[config.mk]
export PLATFORM = asap7
export DESIGN_NAME = reg_file
export DESIGN_NICKNAME = d
export VERILOG_FILES = /design/src/rtl/reg_file_pkg.sv /design/src/rtl/reg_file_rd_port.sv /design/src/rtl/reg_file.sv
export SDC_FILE = /design/constraint.sdc
export NUM_CORES = 1
export LEC_CHECK = 0
export BUFFER_PORTS_ARGS = -buffer_cell BUFx3_ASAP7_75t_R
export CAP_MARGIN = 40
export CORE_AREA = 1 1 37.2 19.4
export CORNER = BC
export CTS_BUF_LIST = BUFx4_ASAP7_75t_R BUFx8_ASAP7_75t_R
export CTS_CLUSTER_DIAMETER = 40
export DETAILED_ROUTE_END_ITERATION = 7
export DIE_AREA = 0 0 38.2 20.4
export GPL_ROUTABILITY_DRIVEN = 0
export SLEW_MARGIN = 20
export SYNTH_ARGS = -nofsm -noshare
export SYNTH_HDL_FRONTEND = slang
export SYNTH_SLANG_ARGS = --single-unit
[constraint.sdc]
# times in ps, capacitances in fF
create_clock -name i_clk -period 620 [get_ports i_clk]
set_input_delay 62 -clock i_clk [delete_from_list [all_inputs] [get_ports i_clk]]
set_output_delay 62 -clock i_clk [all_outputs]
set_load 5 [all_outputs]
[src/rtl/reg_file_pkg.sv]
// Shared sizing constants for the register file and its read ports.
// NUM_REGS is derived from the address width so the two can never disagree.
package reg_file_pkg;

    localparam int DEFAULT_ADDR_WIDTH = 3;
    localparam int DEFAULT_REG_WIDTH  = 32;
    localparam int DEFAULT_NUM_REGS   = 2 ** DEFAULT_ADDR_WIDTH;

    // A write is forwarded to a read port only while it is actually being requested.
    function automatic logic bypass_hit(input logic write_en,
                                        input logic [31:0] rd_addr,
                                        input logic [31:0] wr_addr);
        return write_en && (rd_addr == wr_addr);
    endfunction

endpackage

[src/rtl/reg_file_rd_port.sv]
// One combinational read port: selects a stored register and, when the pending
// write targets the same address, forwards the write data instead.
module reg_file_rd_port
    import reg_file_pkg::*;
#(
    parameter int ADDR_WIDTH = DEFAULT_ADDR_WIDTH,
    parameter int REG_WIDTH  = DEFAULT_REG_WIDTH,
    parameter int NUM_REGS   = 2 ** ADDR_WIDTH
) (
    input  logic [NUM_REGS-1:0][REG_WIDTH-1:0] regs,
    input  logic [ADDR_WIDTH-1:0]              rd_addr,
    input  logic [ADDR_WIDTH-1:0]              wr_addr,
    input  logic [REG_WIDTH-1:0]               wr_val,
    input  logic                               write_en,
    output logic [REG_WIDTH-1:0]               rd_val
);

    logic [31:0] rd_addr_ext;
    logic [31:0] wr_addr_ext;
    logic        hit;

    assign rd_addr_ext = 32'(rd_addr);
    assign wr_addr_ext = 32'(wr_addr);
    assign hit         = bypass_hit(write_en, rd_addr_ext, wr_addr_ext);

    // Bypass keeps the output stable across the write edge: the same value is
    // shown before the edge (forwarded) and after it (from storage).
    always_comb begin
        rd_val = regs[rd_addr];
        if (hit) begin
            rd_val = wr_val;
        end
    end

endmodule

[src/rtl/reg_file.sv]
// Register file with one write port and two independent combinational read
// ports, each with write-through bypass. Reset clears every register.
module reg_file
    import reg_file_pkg::*;
#(
    parameter int ADDR_WIDTH = DEFAULT_ADDR_WIDTH,
    parameter int REG_WIDTH  = DEFAULT_REG_WIDTH
) (
    input  logic                  i_clk,
    input  logic                  i_rst,
    input  logic [ADDR_WIDTH-1:0] i_reg_a_addr_r,
    input  logic [ADDR_WIDTH-1:0] i_reg_b_addr_r,
    input  logic [ADDR_WIDTH-1:0] i_reg_addr_w,
    input  logic [REG_WIDTH-1:0]  i_reg_val_w,
    input  logic                  i_write_en,
    output logic [REG_WIDTH-1:0]  o_reg_a_val_r,
    output logic [REG_WIDTH-1:0]  o_reg_b_val_r
);

    localparam int NUM_REGS = 2 ** ADDR_WIDTH;

    logic [NUM_REGS-1:0][REG_WIDTH-1:0] regs;

    // Register 0 is an ordinary register; reset takes priority over any write.
    always_ff @(posedge i_clk or posedge i_rst) begin
        if (i_rst) begin
            regs <= '0;
        end else if (i_write_en) begin
            regs[i_reg_addr_w] <= i_reg_val_w;
        end
    end

    reg_file_rd_port #(
        .ADDR_WIDTH(ADDR_WIDTH),
        .REG_WIDTH (REG_WIDTH),
        .NUM_REGS  (NUM_REGS)
    ) u_rd_port_a (
        .regs    (regs),
        .rd_addr (i_reg_a_addr_r),
        .wr_addr (i_reg_addr_w),
        .wr_val  (i_reg_val_w),
        .write_en(i_write_en),
        .rd_val  (o_reg_a_val_r)
    );

    reg_file_rd_port #(
        .ADDR_WIDTH(ADDR_WIDTH),
        .REG_WIDTH (REG_WIDTH),
        .NUM_REGS  (NUM_REGS)
    ) u_rd_port_b (
        .regs    (regs),
        .rd_addr (i_reg_b_addr_r),
        .wr_addr (i_reg_addr_w),
        .wr_val  (i_reg_val_w),
        .write_en(i_write_en),
        .rd_val  (o_reg_b_val_r)
    );

endmodule

# Word-level counts from Yosys, hierarchy flattened

Cells that the tools add are included.

Register bits: 256
Memory bits (writable): 0
Memory bits (read-only): 0
Memories: 0
Bits in latches: 0

Div/mod/pow operators: 0
Bitwise operators: 0
$add $sub $neg: 0
Equality and inequality tests: 2
Multiplexer cells: 9
Multiply operators: 0
Reductions and logical operators: 3
Shift operators: 0
Magnitude comparators: 4

Operators with widths:

| operator           | count |
|---|---|
| $bwmux 256         | 1 |
| $bmux 32 s3        | 2 |
| $mux 32            | 5 |
| $demux 32 s3       | 1 |
| $lt 3x4->1 const B | 3 |
| $eq 3x3->1         | 2 |
| $ge 3x1->1 const B | 1 |
| $logic_and 1x1->1  | 3 |

# Longest topological paths before layout

Gate-level depths: netlist of the first run.

Depth after elaboration: 5
Mapped depth: 7
Mapped depth without buffers: 4

# Modules after synthesis

From an unflattened synthesis of the first run, not the netlist that was laid out.

Cells, all modules: 2,302
Area total of the unflattened synthesis: 285.301 um^2

By module, submodules not included:

| module           | area each (um^2) | cells an instance | times used |
|---|---|---|---|
| reg_file         | 171.023          | 1,150             | 1 |
| reg_file_rd_port | 57.139           | 576               | 2 |

# Worst setup path after synthesis of the first run

No wires, ideal clock.

Path type: input to output
Start point: input port i_reg_b_addr_r[2]
End point: output port o_reg_b_val_r[10]
Arrival time: 189.3 ps
Slack: 368.7 ps
Stages on the path: 6
Path through: BUFx2 > XNOR2x1 > AND4x2 > BUFx6f > AND2x2 > AO31x2

Word-level cells in the longest chain between the ends: 3

RTL lines:

| what                                                               | line                                       | RTL |
|---|---|---|
| start, declared                                                    | reg_file.sv:12                             | `input logic [ADDR_WIDTH-1:0] i_reg_b_addr_r,` |
| $bmux 32 s3 or $eq 3x3->1 (tied branches)                          | reg_file_rd_port.sv:29, reg_file_pkg.sv:13 |  |
| $mux 32 (not written as such) or $logic_and 1x1->1 (tied branches) | reg_file_rd_port.sv:29, reg_file_pkg.sv:13 |  |
| $mux 32 *                                                          | reg_file_rd_port.sv:30                     | `if (hit) begin` |
| end, declared                                                      | reg_file.sv:17                             | `output logic [REG_WIDTH-1:0] o_reg_b_val_r` |

Mark *: on every way between the ends. The rest lies on a longest branch, timed or not. The select of a mux whose other input is x is not followed.

# Worst setup path in the final report of the first run

Start point: input port i_reg_a_addr_r[0]
End point: output port o_reg_a_val_r[18]

Word-level cells in the longest chain between the ends: 3

RTL lines:

| what                                                               | line                                       | RTL |
|---|---|---|
| start, declared                                                    | reg_file.sv:11                             | `input logic [ADDR_WIDTH-1:0] i_reg_a_addr_r,` |
| $bmux 32 s3 or $eq 3x3->1 (tied branches)                          | reg_file_rd_port.sv:29, reg_file_pkg.sv:13 |  |
| $mux 32 (not written as such) or $logic_and 1x1->1 (tied branches) | reg_file_rd_port.sv:29, reg_file_pkg.sv:13 |  |
| $mux 32 *                                                          | reg_file_rd_port.sv:30                     |  |
| end, declared                                                      | reg_file.sv:16                             | `output logic [REG_WIDTH-1:0] o_reg_a_val_r,` |

Marks and branches as above.

==> results, run 1 <==
- The flow ran to the end, and the final reports show no timing, DRC or antenna violations.
- The pin count of the biggest net entering global routing is between 90 and 100.
- The average wire per cell in the routed design is 2.90 um.
- The final hold violation count is 0.
- The transition time at the pin with the least slew margin is approximately 250 ps.
- The flip-flop count of the largest register, all copies and words added is around 260.
- In the routed design, unresolved DRC markers number 0.
- Setup violations remaining at the end of the flow were counted as 0.
- Detailed placement finished with a half-perimeter wire length of 3960 um.
- For this run, global-route usage on M3 was measured as 0.192.
- The buffer count from post-CTS setup fixing is 0.
- The critical path's top delay family is buffers and inverters.
- The synthesis-stage register bit count is roughly 260.
- For this run, the number of Yosys warnings is 1.
- Of the available clock period, the critical path in the final layout requires 0.617.
- The internal power component is ~1.4 mW.
- The classification of the worst-slack hold path is in2async.
- Compared with the post-synthesis result, the final layout area differs by 6.77%.
- The first-pass iteration count of the detailed router is 4.
- The count of antenna-violating nets left after detailed routing is 0.
- The M2 track utilization from global routing is 0.259.
- The final layout contains routed wiring with a total length of roughly 6700 um.
- The root cell of the clock tree is BUFx8_ASAP7_75t_R.
- The all-layer global routing usage is 0.100.
- The M4 demand-to-capacity share in global routing is 0.0236.
- The share of synthesized area in the top cell type comes to 0.374.
- The clock transition time at the flip-flop clock pins of the worst setup and hold paths is approximately 13 ps.
- For this configuration, the core starts out at a cell density of 0.397.
- The worst stage delay on the critical path is 58 ps.
- For this design the static power due to leakage is 152 nW.
- The category of the worst setup path capture point is a primary output.
- The largest registers in the layout are regs: 256 flops.
- The switching share of power is 0.329.
- The floorplan step set the die height to around 20 um.
- Counting I/O delays and the setup requirement, the final critical path takes between 300 and 400 ps.
- The number of max-slew violations in the final report was 0.
- The worst clock skew is 0 ps.
- The worst-case clock buffer depth is 3.
- The wire length of the first global-routing pass is slightly below 10000 um.
- The number of sinks handled by clock tree synthesis is between 200 and 300.
- After detailed routing, the M3 layer carries 3070 um of wire.
- The data required time at the worst endpoint is about 560 ps.
- The startpoint-to-endpoint class of the critical path is in2out.
- The total clock buffers created by CTS is 28.
- Using the TritonRoute via totals, the vias-per-cell ratio works out to 8.14.
- The tightest slew margin relative to the limit is 0.234.
- The number of hold buffers added after CTS is 1.
- The number of antenna cells inserted is 0.
- By area the synthesized netlist is led by DFFASRHQNx1_ASAP7_75t_R 37%, NAND2x1_ASAP7_75t_R 17%, OA211x2_ASAP7_75t_R 12%, OA21x2_ASAP7_75t_R 10%, AO31x2_ASAP7_75t_R 5.8%.
- The via total after detailed routing is about 19000.
- The post-route M2 wirelength is roughly 2800 um.
- Of the total power, registers draw 0.408.
- For this design the total switching power over the nets is about 700 uW.
- The count of buffering cells on the critical path with inverters included is 3.
- The maximum clock rate is around 2600 MHz.
- The DRC violation total after the first TritonRoute iteration is around 450.
- The latest clock arrival within the worst-skew pair is 67 ps.
- The proportion of layout cells with a drive suffix above 1 is 0.395.
- The final worst hold slack is roughly 9.4 ps.
- The H-tree depth reported by CTS is 1.
- The tool flagged a number of max-cap violations equal to 0.
- IR analysis of the VDD net gives a maximum drop of between 2 and 2.5 mV.
- The width of the chip is 38.2 um.
- The total global routing overflow is 0.
- The signal arrival time at the worst endpoint is between 300 and 400 ps.
- The total negative slack for setup checks is 0 ps.
- The region available for standard cell placement spans 654 um2.
- The top-level port count is around 110.
- For this run, the register share of the synthesized area comes to 0.374.
- Summing all non-filler instances in the final layout gives an area of 277 um2.
- The die covers roughly 800 um2.
- The number of global-route vias before repair was around 16000.
- The synthesized area per cell is 0.137 um2.
- The startpoint type of the worst setup path is an input port.
- The maximum fanout along the worst path is 74.
- After the last flow step, the layout net total stands at about 2200.
- After global routing, the most crowded layer is M2.
- Setup repair after global routing left no endpoint under its margin.
- The largest individual stage delay along the critical path comes from the cell OA211x2_ASAP7_75t_R.
- Detailed routing placed a total of around 650 um of wire on M4.
- The critical path goes through BUFx5, BUFx6f, OA211x2, OR3x1, AO31x2, BUFx3.
- The power density over cell area is 7630 mW/mm2.
- TritonCTS built the clock tree.
- The share of total power dissipated in combinational logic is 0.351.
- The count of cells resized by post-cts repair is 0.
- During placement, the flow inserted port buffers numbering between 100 and 150.
- The count of standard-cell rows is 67.
- For flop-to-flop paths, the worst setup slack is roughly 520 ps.
- Summing all placed instances gives a cell area of 269 um2.
- The synthesized instance count is 1897.
- Of all cell types, the one taking the most synthesized area is DFFASRHQNx1_ASAP7_75t_R.
- The share of total power dissipated in the clock network is 0.241.
- The netlist uses 21 different library cells.
- The cell area that synthesis handed to floorplanning was 260 um2.
- More flip-flops sit in one register than any other, and that register is regs.
==> cells in the mapped netlist (all sizes together) <==
| master | number |
|---|---|
| AO31 | 64 |
| OA21 | 256 |
| AND2 | 66 |
| NAND3 | 2 |
| TIEHI | 1 |
| DFFASRHQN | 256 |
| OA211 | 256 |
| OR4 | 2 |
| AND4 | 2 |
| OR3 | 134 |
| NAND2 | 514 |
| BUF | 202 |
| INV | 136 |
| XNOR2 | 6 |
==> metal layers <==
layer | vias up | part of all wire
M7 | - | 0
M6 | 0 | 0
M5 | 0 | 0.025
M4 | 156 | 0.097
M3 | 1245 | 0.46
M2 | 10800 | 0.42
M1 | 6594 | -
==> path summary, 6_finish.rpt <==
kind / endpoint / cells after the start / from
hold / removal: regs[178]$_DFFE_PP0P_ / 3 / i_rst
setup / recovery: o_reg_a_val_r[18] / 6 / i_reg_a_addr_r[0]
setup reg to reg: regs[37]$_DFFE_PP0P_ / 2 / regs[37]$_DFFE_PP0P_
max in group asynchronous: regs[3]$_DFFE_PP0P_ / 5 / i_rst
min in group i_clk: regs[166]$_DFFE_PP0P_ / 2 / i_reg_val_w[6]
hold reg to reg: regs[19]$_DFFE_PP0P_ / 2 / regs[19]$_DFFE_PP0P_
==> per-stage QoR <==
step,power [mW],cells,utilization,setup slack [ps]
after detailed placement,1.61,2256,0.411,244
after floorplan,1.53,2152,-,70.7
after CTS,2.12,2303,0.422,244
after global routing,2.18,2307,0.424,239
final,2.12,2307,0.424,237
after global placement,1.60,2248,0.408,240
==> cell usage in the layout, fill, tap and decap left out, types with 2 or more instances in the layout <==
| cell | count |
|---|---|
| BUFx16f_ASAP7_75t_R | 10 |
| BUFx6f_ASAP7_75t_R | 8 |
| INVx3_ASAP7_75t_R | 2 |
| NAND2x1_ASAP7_75t_R | 514 |
| OR4x2_ASAP7_75t_R | 2 |
| OA21x2_ASAP7_75t_R | 256 |
| BUFx4_ASAP7_75t_R | 8 |
| AND4x2_ASAP7_75t_R | 2 |
| BUFx3_ASAP7_75t_R | 122 |
| INVx1_ASAP7_75t_R | 135 |
| INVx2_ASAP7_75t_R | 2 |
| NAND3x2_ASAP7_75t_R | 2 |
| OR3x1_ASAP7_75t_R | 128 |
| TIEHIx1_ASAP7_75t_R | 256 |
| AO31x2_ASAP7_75t_R | 64 |
| BUFx8_ASAP7_75t_R | 34 |
| OR3x2_ASAP7_75t_R | 6 |
| OA211x2_ASAP7_75t_R | 256 |
| AND2x2_ASAP7_75t_R | 65 |
| DFFASRHQNx1_ASAP7_75t_R | 256 |
| BUFx5_ASAP7_75t_R | 2 |
| XNOR2x1_ASAP7_75t_R | 5 |
==> logic make-up (layout without fill, tap and decap cells) <==
family / after synthesis / count (layout) / synth area share
compound gates: 576 / 576 / 0.273
xor+xnor: 6 / 6 / 0.00399
buf+inv: 338 / 325 / 0.104
flops: 256 / 256 / 0.374
other cells: 1 / 256 / 0.000169
simple gates: 720 / 720 / 0.244
==> layout make-up <==
cell class | count | area [um2]
Timing Repair Buffer | 143 | 15.4
Clock inverter | 4 | 0.277
Fill cell | 3183 | 376
Sequential cell | 256 | 97.0
Tap cell | 168 | 4.90
Clock buffer | 42 | 6.77
Tie cell | 256 | 11.2
Inverter | 136 | 5.98
Multi-Input combinational cell | 1302 | 136
==> power by group through the flow <==
| stage | Clock, mW | Sequential (mW) | Combinational, mW |
|---|---|---|---|
| 5_1_grt | 0.537 | 0.870 | 0.771 |
| 4_1_cts | 0.515 | 0.862 | 0.739 |
| 2_1_floorplan | 0 | 0.877 | 0.649 |
| 6_report | 0.511 | 0.863 | 0.742 |
| 3_5_place_dp | 0 | 0.872 | 0.736 |
| 3_3_place_gp | 0 | 0.873 | 0.728 |
==> worst register-to-register path: stages (launching register included) <==
cell and delay (ps):
DFFASRHQNx1_ASAP7_75t_R 52, NAND2x1_ASAP7_75t_R 16, OA21x2_ASAP7_75t_R 18
No activity file was read; power rests on OpenSTA's default activity.
==> run 2: changes to the inputs <==
clock period = 340 ps   (was 620 ps; I/O delays follow)
==> results, run 2 (synthesis results as in run 1) <==
- The core area was 654 um2 (unchanged).
- The transition time at the pin with the least slew margin is 177 ps (was 245 ps).
- The proportion of layout cells with a drive suffix above 1 is 0.420 (was 0.395).
- The CTS tree was done (unchanged).
- The flip-flop count of the largest register, all copies and words added is 256 (unchanged).
- The clock transition time at the flip-flop clock pins of the worst setup and hold paths is 13 ps (about the same).
- The placed cell area is 270 um2 (was 269 um2).
- The height of the chip came to 20.4 um (unchanged).
- The width of the chip is 38.2 um (unchanged).
- The worst path in the final design needs a cycle of ~290 ps, including I/O delays and setup.
- The top-level port count is 108 (unchanged).
- The smallest setup slack after layout is 53.2 ps (was 237 ps).
- The DRC violation total after the first TritonRoute iteration is 525 (was 453).
- The classification of the worst-slack hold path is in2async (unchanged).
- The HPWL after detailed placement is 4120 um (was 3960 um).
- The worst clock skew was 0 ps (unchanged).
- The latest clock arrival within the worst-skew pair came to 64 ps (was 67 ps).
- The average wire per cell in the routed design was 2.84 um (was 2.90 um).
- The layout overhead on the synthesized area is 9.15% (was 6.77%).
- The H-tree depth reported by CTS is 1 (unchanged).
- The count of standard-cell rows is 67 (unchanged).
- The first-pass iteration count of the detailed router is 4 (unchanged).
- The number of I/O port buffers is 107 (unchanged).
- The pin count of the biggest net entering global routing came to 105 (was 97).
- The starting density of the core is 0.397 (unchanged).
- Result of the run: finished clean (unchanged).
- The final wirelength is 6820 um (was 6690 um).
- The count of antenna-violating nets left after detailed routing came to 0 (unchanged).
- The number of max-slew violations in the final report is 0 (unchanged).
- The register with the most flip-flops is regs (unchanged).
- The post-detailed-route via-to-cell ratio is 8.14 (about the same).
- The via total after detailed routing is 19500 (was 18800).
- The fill cell instance count of the final layout is 3313 (was 3183).
- The worst-case clock buffer depth is 3 (unchanged).
- Unrepaired setup endpoints after global routing: no (unchanged).
- The max-capacitance violation count is 0 (unchanged).
- The number of antenna cells inserted was 0 (unchanged).
- The number of endpoints failing setup at the final stage came to 0 (unchanged).
- The startpoint-to-endpoint class of the critical path is in2out (unchanged).
- The signal arrival time at the worst endpoint came to 253 ps (was 321 ps).
- The leading cell type in the layout, fill and taps excluded was NAND2x1_ASAP7_75t_R (unchanged).
- The wire length of the first global-routing pass is 10000 um (was 9770 um).
- The count of unresolved DRC violations after routing was 0 (unchanged).
- The maximum fanout along the worst path was 104 (was 74).
- The placement-stage worst setup slack is 78.3 ps (was 244 ps).
- The worst ir drop on vdd came to 4.91 mV (was 2.31 mV).
- The power density over cell area is 13900 mW/mm2 (was 7630 mW/mm2).
- The number of nets in the finished design was 2253 (was 2167).
- The category of the worst setup path capture point is a primary output (unchanged).
- The all-layer global routing usage was 0.102 (was 0.100).
- Top flop regs: regs: 256 flops (unchanged).
- The data required time at the worst endpoint came to 306 ps (was 558 ps).
- The final standard cell area without fillers is 283 um2 (was 277 um2).
- The number of sinks handled by clock tree synthesis is 256 (unchanged).
- The startpoint type of the worst setup path is an input port (unchanged).
- The tightest slew margin relative to the limit is 0.446 (was 0.234).
- In the finished design, the share of the clock period the worst path needs comes to 0.844.
- The total global routing overflow is 0 (unchanged).
- Commonest cells after routing, fill and taps aside: 514 x NAND2x1_ASAP7_75t_R, 256 x OA21x2_ASAP7_75t_R, 256 x OA211x2_ASAP7_75t_R, 256 x DFFASRHQNx1_ASAP7_75t_R, 256 x TIEHIx1_ASAP7_75t_R (unchanged).
- The maximum clock rate is 3490 MHz.
- The leakage power was 156 nW (was 152 nW).
- The total negative slack for setup checks is 0 ps (unchanged).
- The die footprint is 779 um2 (unchanged).
- The root cell of the clock tree is BUFx8_ASAP7_75t_R (unchanged).
- The number of global-route vias before repair is 16600 (was 16100).
- The final hold violation count is 0 (unchanged).
- The total clock buffers created by CTS is 28 (unchanged).
==> run 2: cell count changes in the layout (fill, tap and decap cells not counted), moves of 2 or more <==
cell,delta
INVx3_ASAP7_75t_R,-2
BUFx6f_ASAP7_75t_R,+15
INVx2_ASAP7_75t_R,+4
BUFx4_ASAP7_75t_R,-2
BUFx8_ASAP7_75t_R,+5
BUFx16f_ASAP7_75t_R,-10
BUFx2_ASAP7_75t_R,+71
BUFx3_ASAP7_75t_R,+9
==> run 2: worst max-delay path, stage by stage <==
cell and delay [ps]:
BUFx5_ASAP7_75t_R 24, BUFx24_ASAP7_75t_R 29, OA211x2_ASAP7_75t_R 54, OR3x1_ASAP7_75t_R 24, AO31x2_ASAP7_75t_R 15, BUFx3_ASAP7_75t_R 16
==> run 2: path summary, 6_finish.rpt <==
path	slack [ps]	cells after the start	end	from
setup / recovery	53	6	o_reg_a_val_r[26]	i_reg_a_addr_r[0]
hold reg to reg	48	2	regs[8]$_DFFE_PP0P_	regs[8]$_DFFE_PP0P_
min in group i_clk	5	3	regs[0]$_DFFE_PP0P_	i_reg_val_w[0]
max in group asynchronous	229	5	regs[66]$_DFFE_PP0P_	i_rst
setup reg to reg	241	2	regs[224]$_DFFE_PP0P_	regs[224]$_DFFE_PP0P_
hold / removal	4	4	regs[179]$_DFFE_PP0P_	i_rst
==> run 2: per-stage QoR <==
stage                     hold WS, ps  std cells  utilization  power (mW)
final                            3.68       2398        0.433        3.93
after global routing             1.03       2398        0.433        4.04
after CTS                       0.823       2398        0.433        3.93
after detailed placement         47.8       2275        0.414        2.93
after global placement           48.0       2275        0.414        2.92
after floorplan                  46.8       2152            -        2.77
==> run 2: cell type report <==
type	instances	area, um2	share of cell area
clock inverter	6	0.350	0.00124
tie	256	11.2	0.0395
clock buffer	45	7.44	0.0262
tap	168	4.90	0.0173
sequential	256	97.0	0.343
timing repair buffer	229	20.7	0.0732
inverter	136	6.01	0.0212
multi-input combinational	1302	136	0.479
==> run 2: layer usage <==
metal	vias up	GRT usage	wire length, um
M1	6771	-	-
M2	11300	0.269	2840
M3	1324	0.196	3120
M4	161	0.0193	691
M5	0	0.0151	168
M6	0	0	0
M7	-	0	0
==> run 2: where the power goes <==
part / switching (mW) / internal (mW) / leakage [nW]
Sequential: 0.230 / 1.34 / 31.8
Clock: 0.430 / 0.561 / 6.59
Combinational: 0.622 / 0.747 / 117
==> run 2: repair_timing <==
item	4_1_cts	5_1_grt
hold buffers	72	0
endpoints found under the setup margin	0	0
setup buffers	0	0
endpoints found under the hold margin	309	0
gates resized for setup	0	0
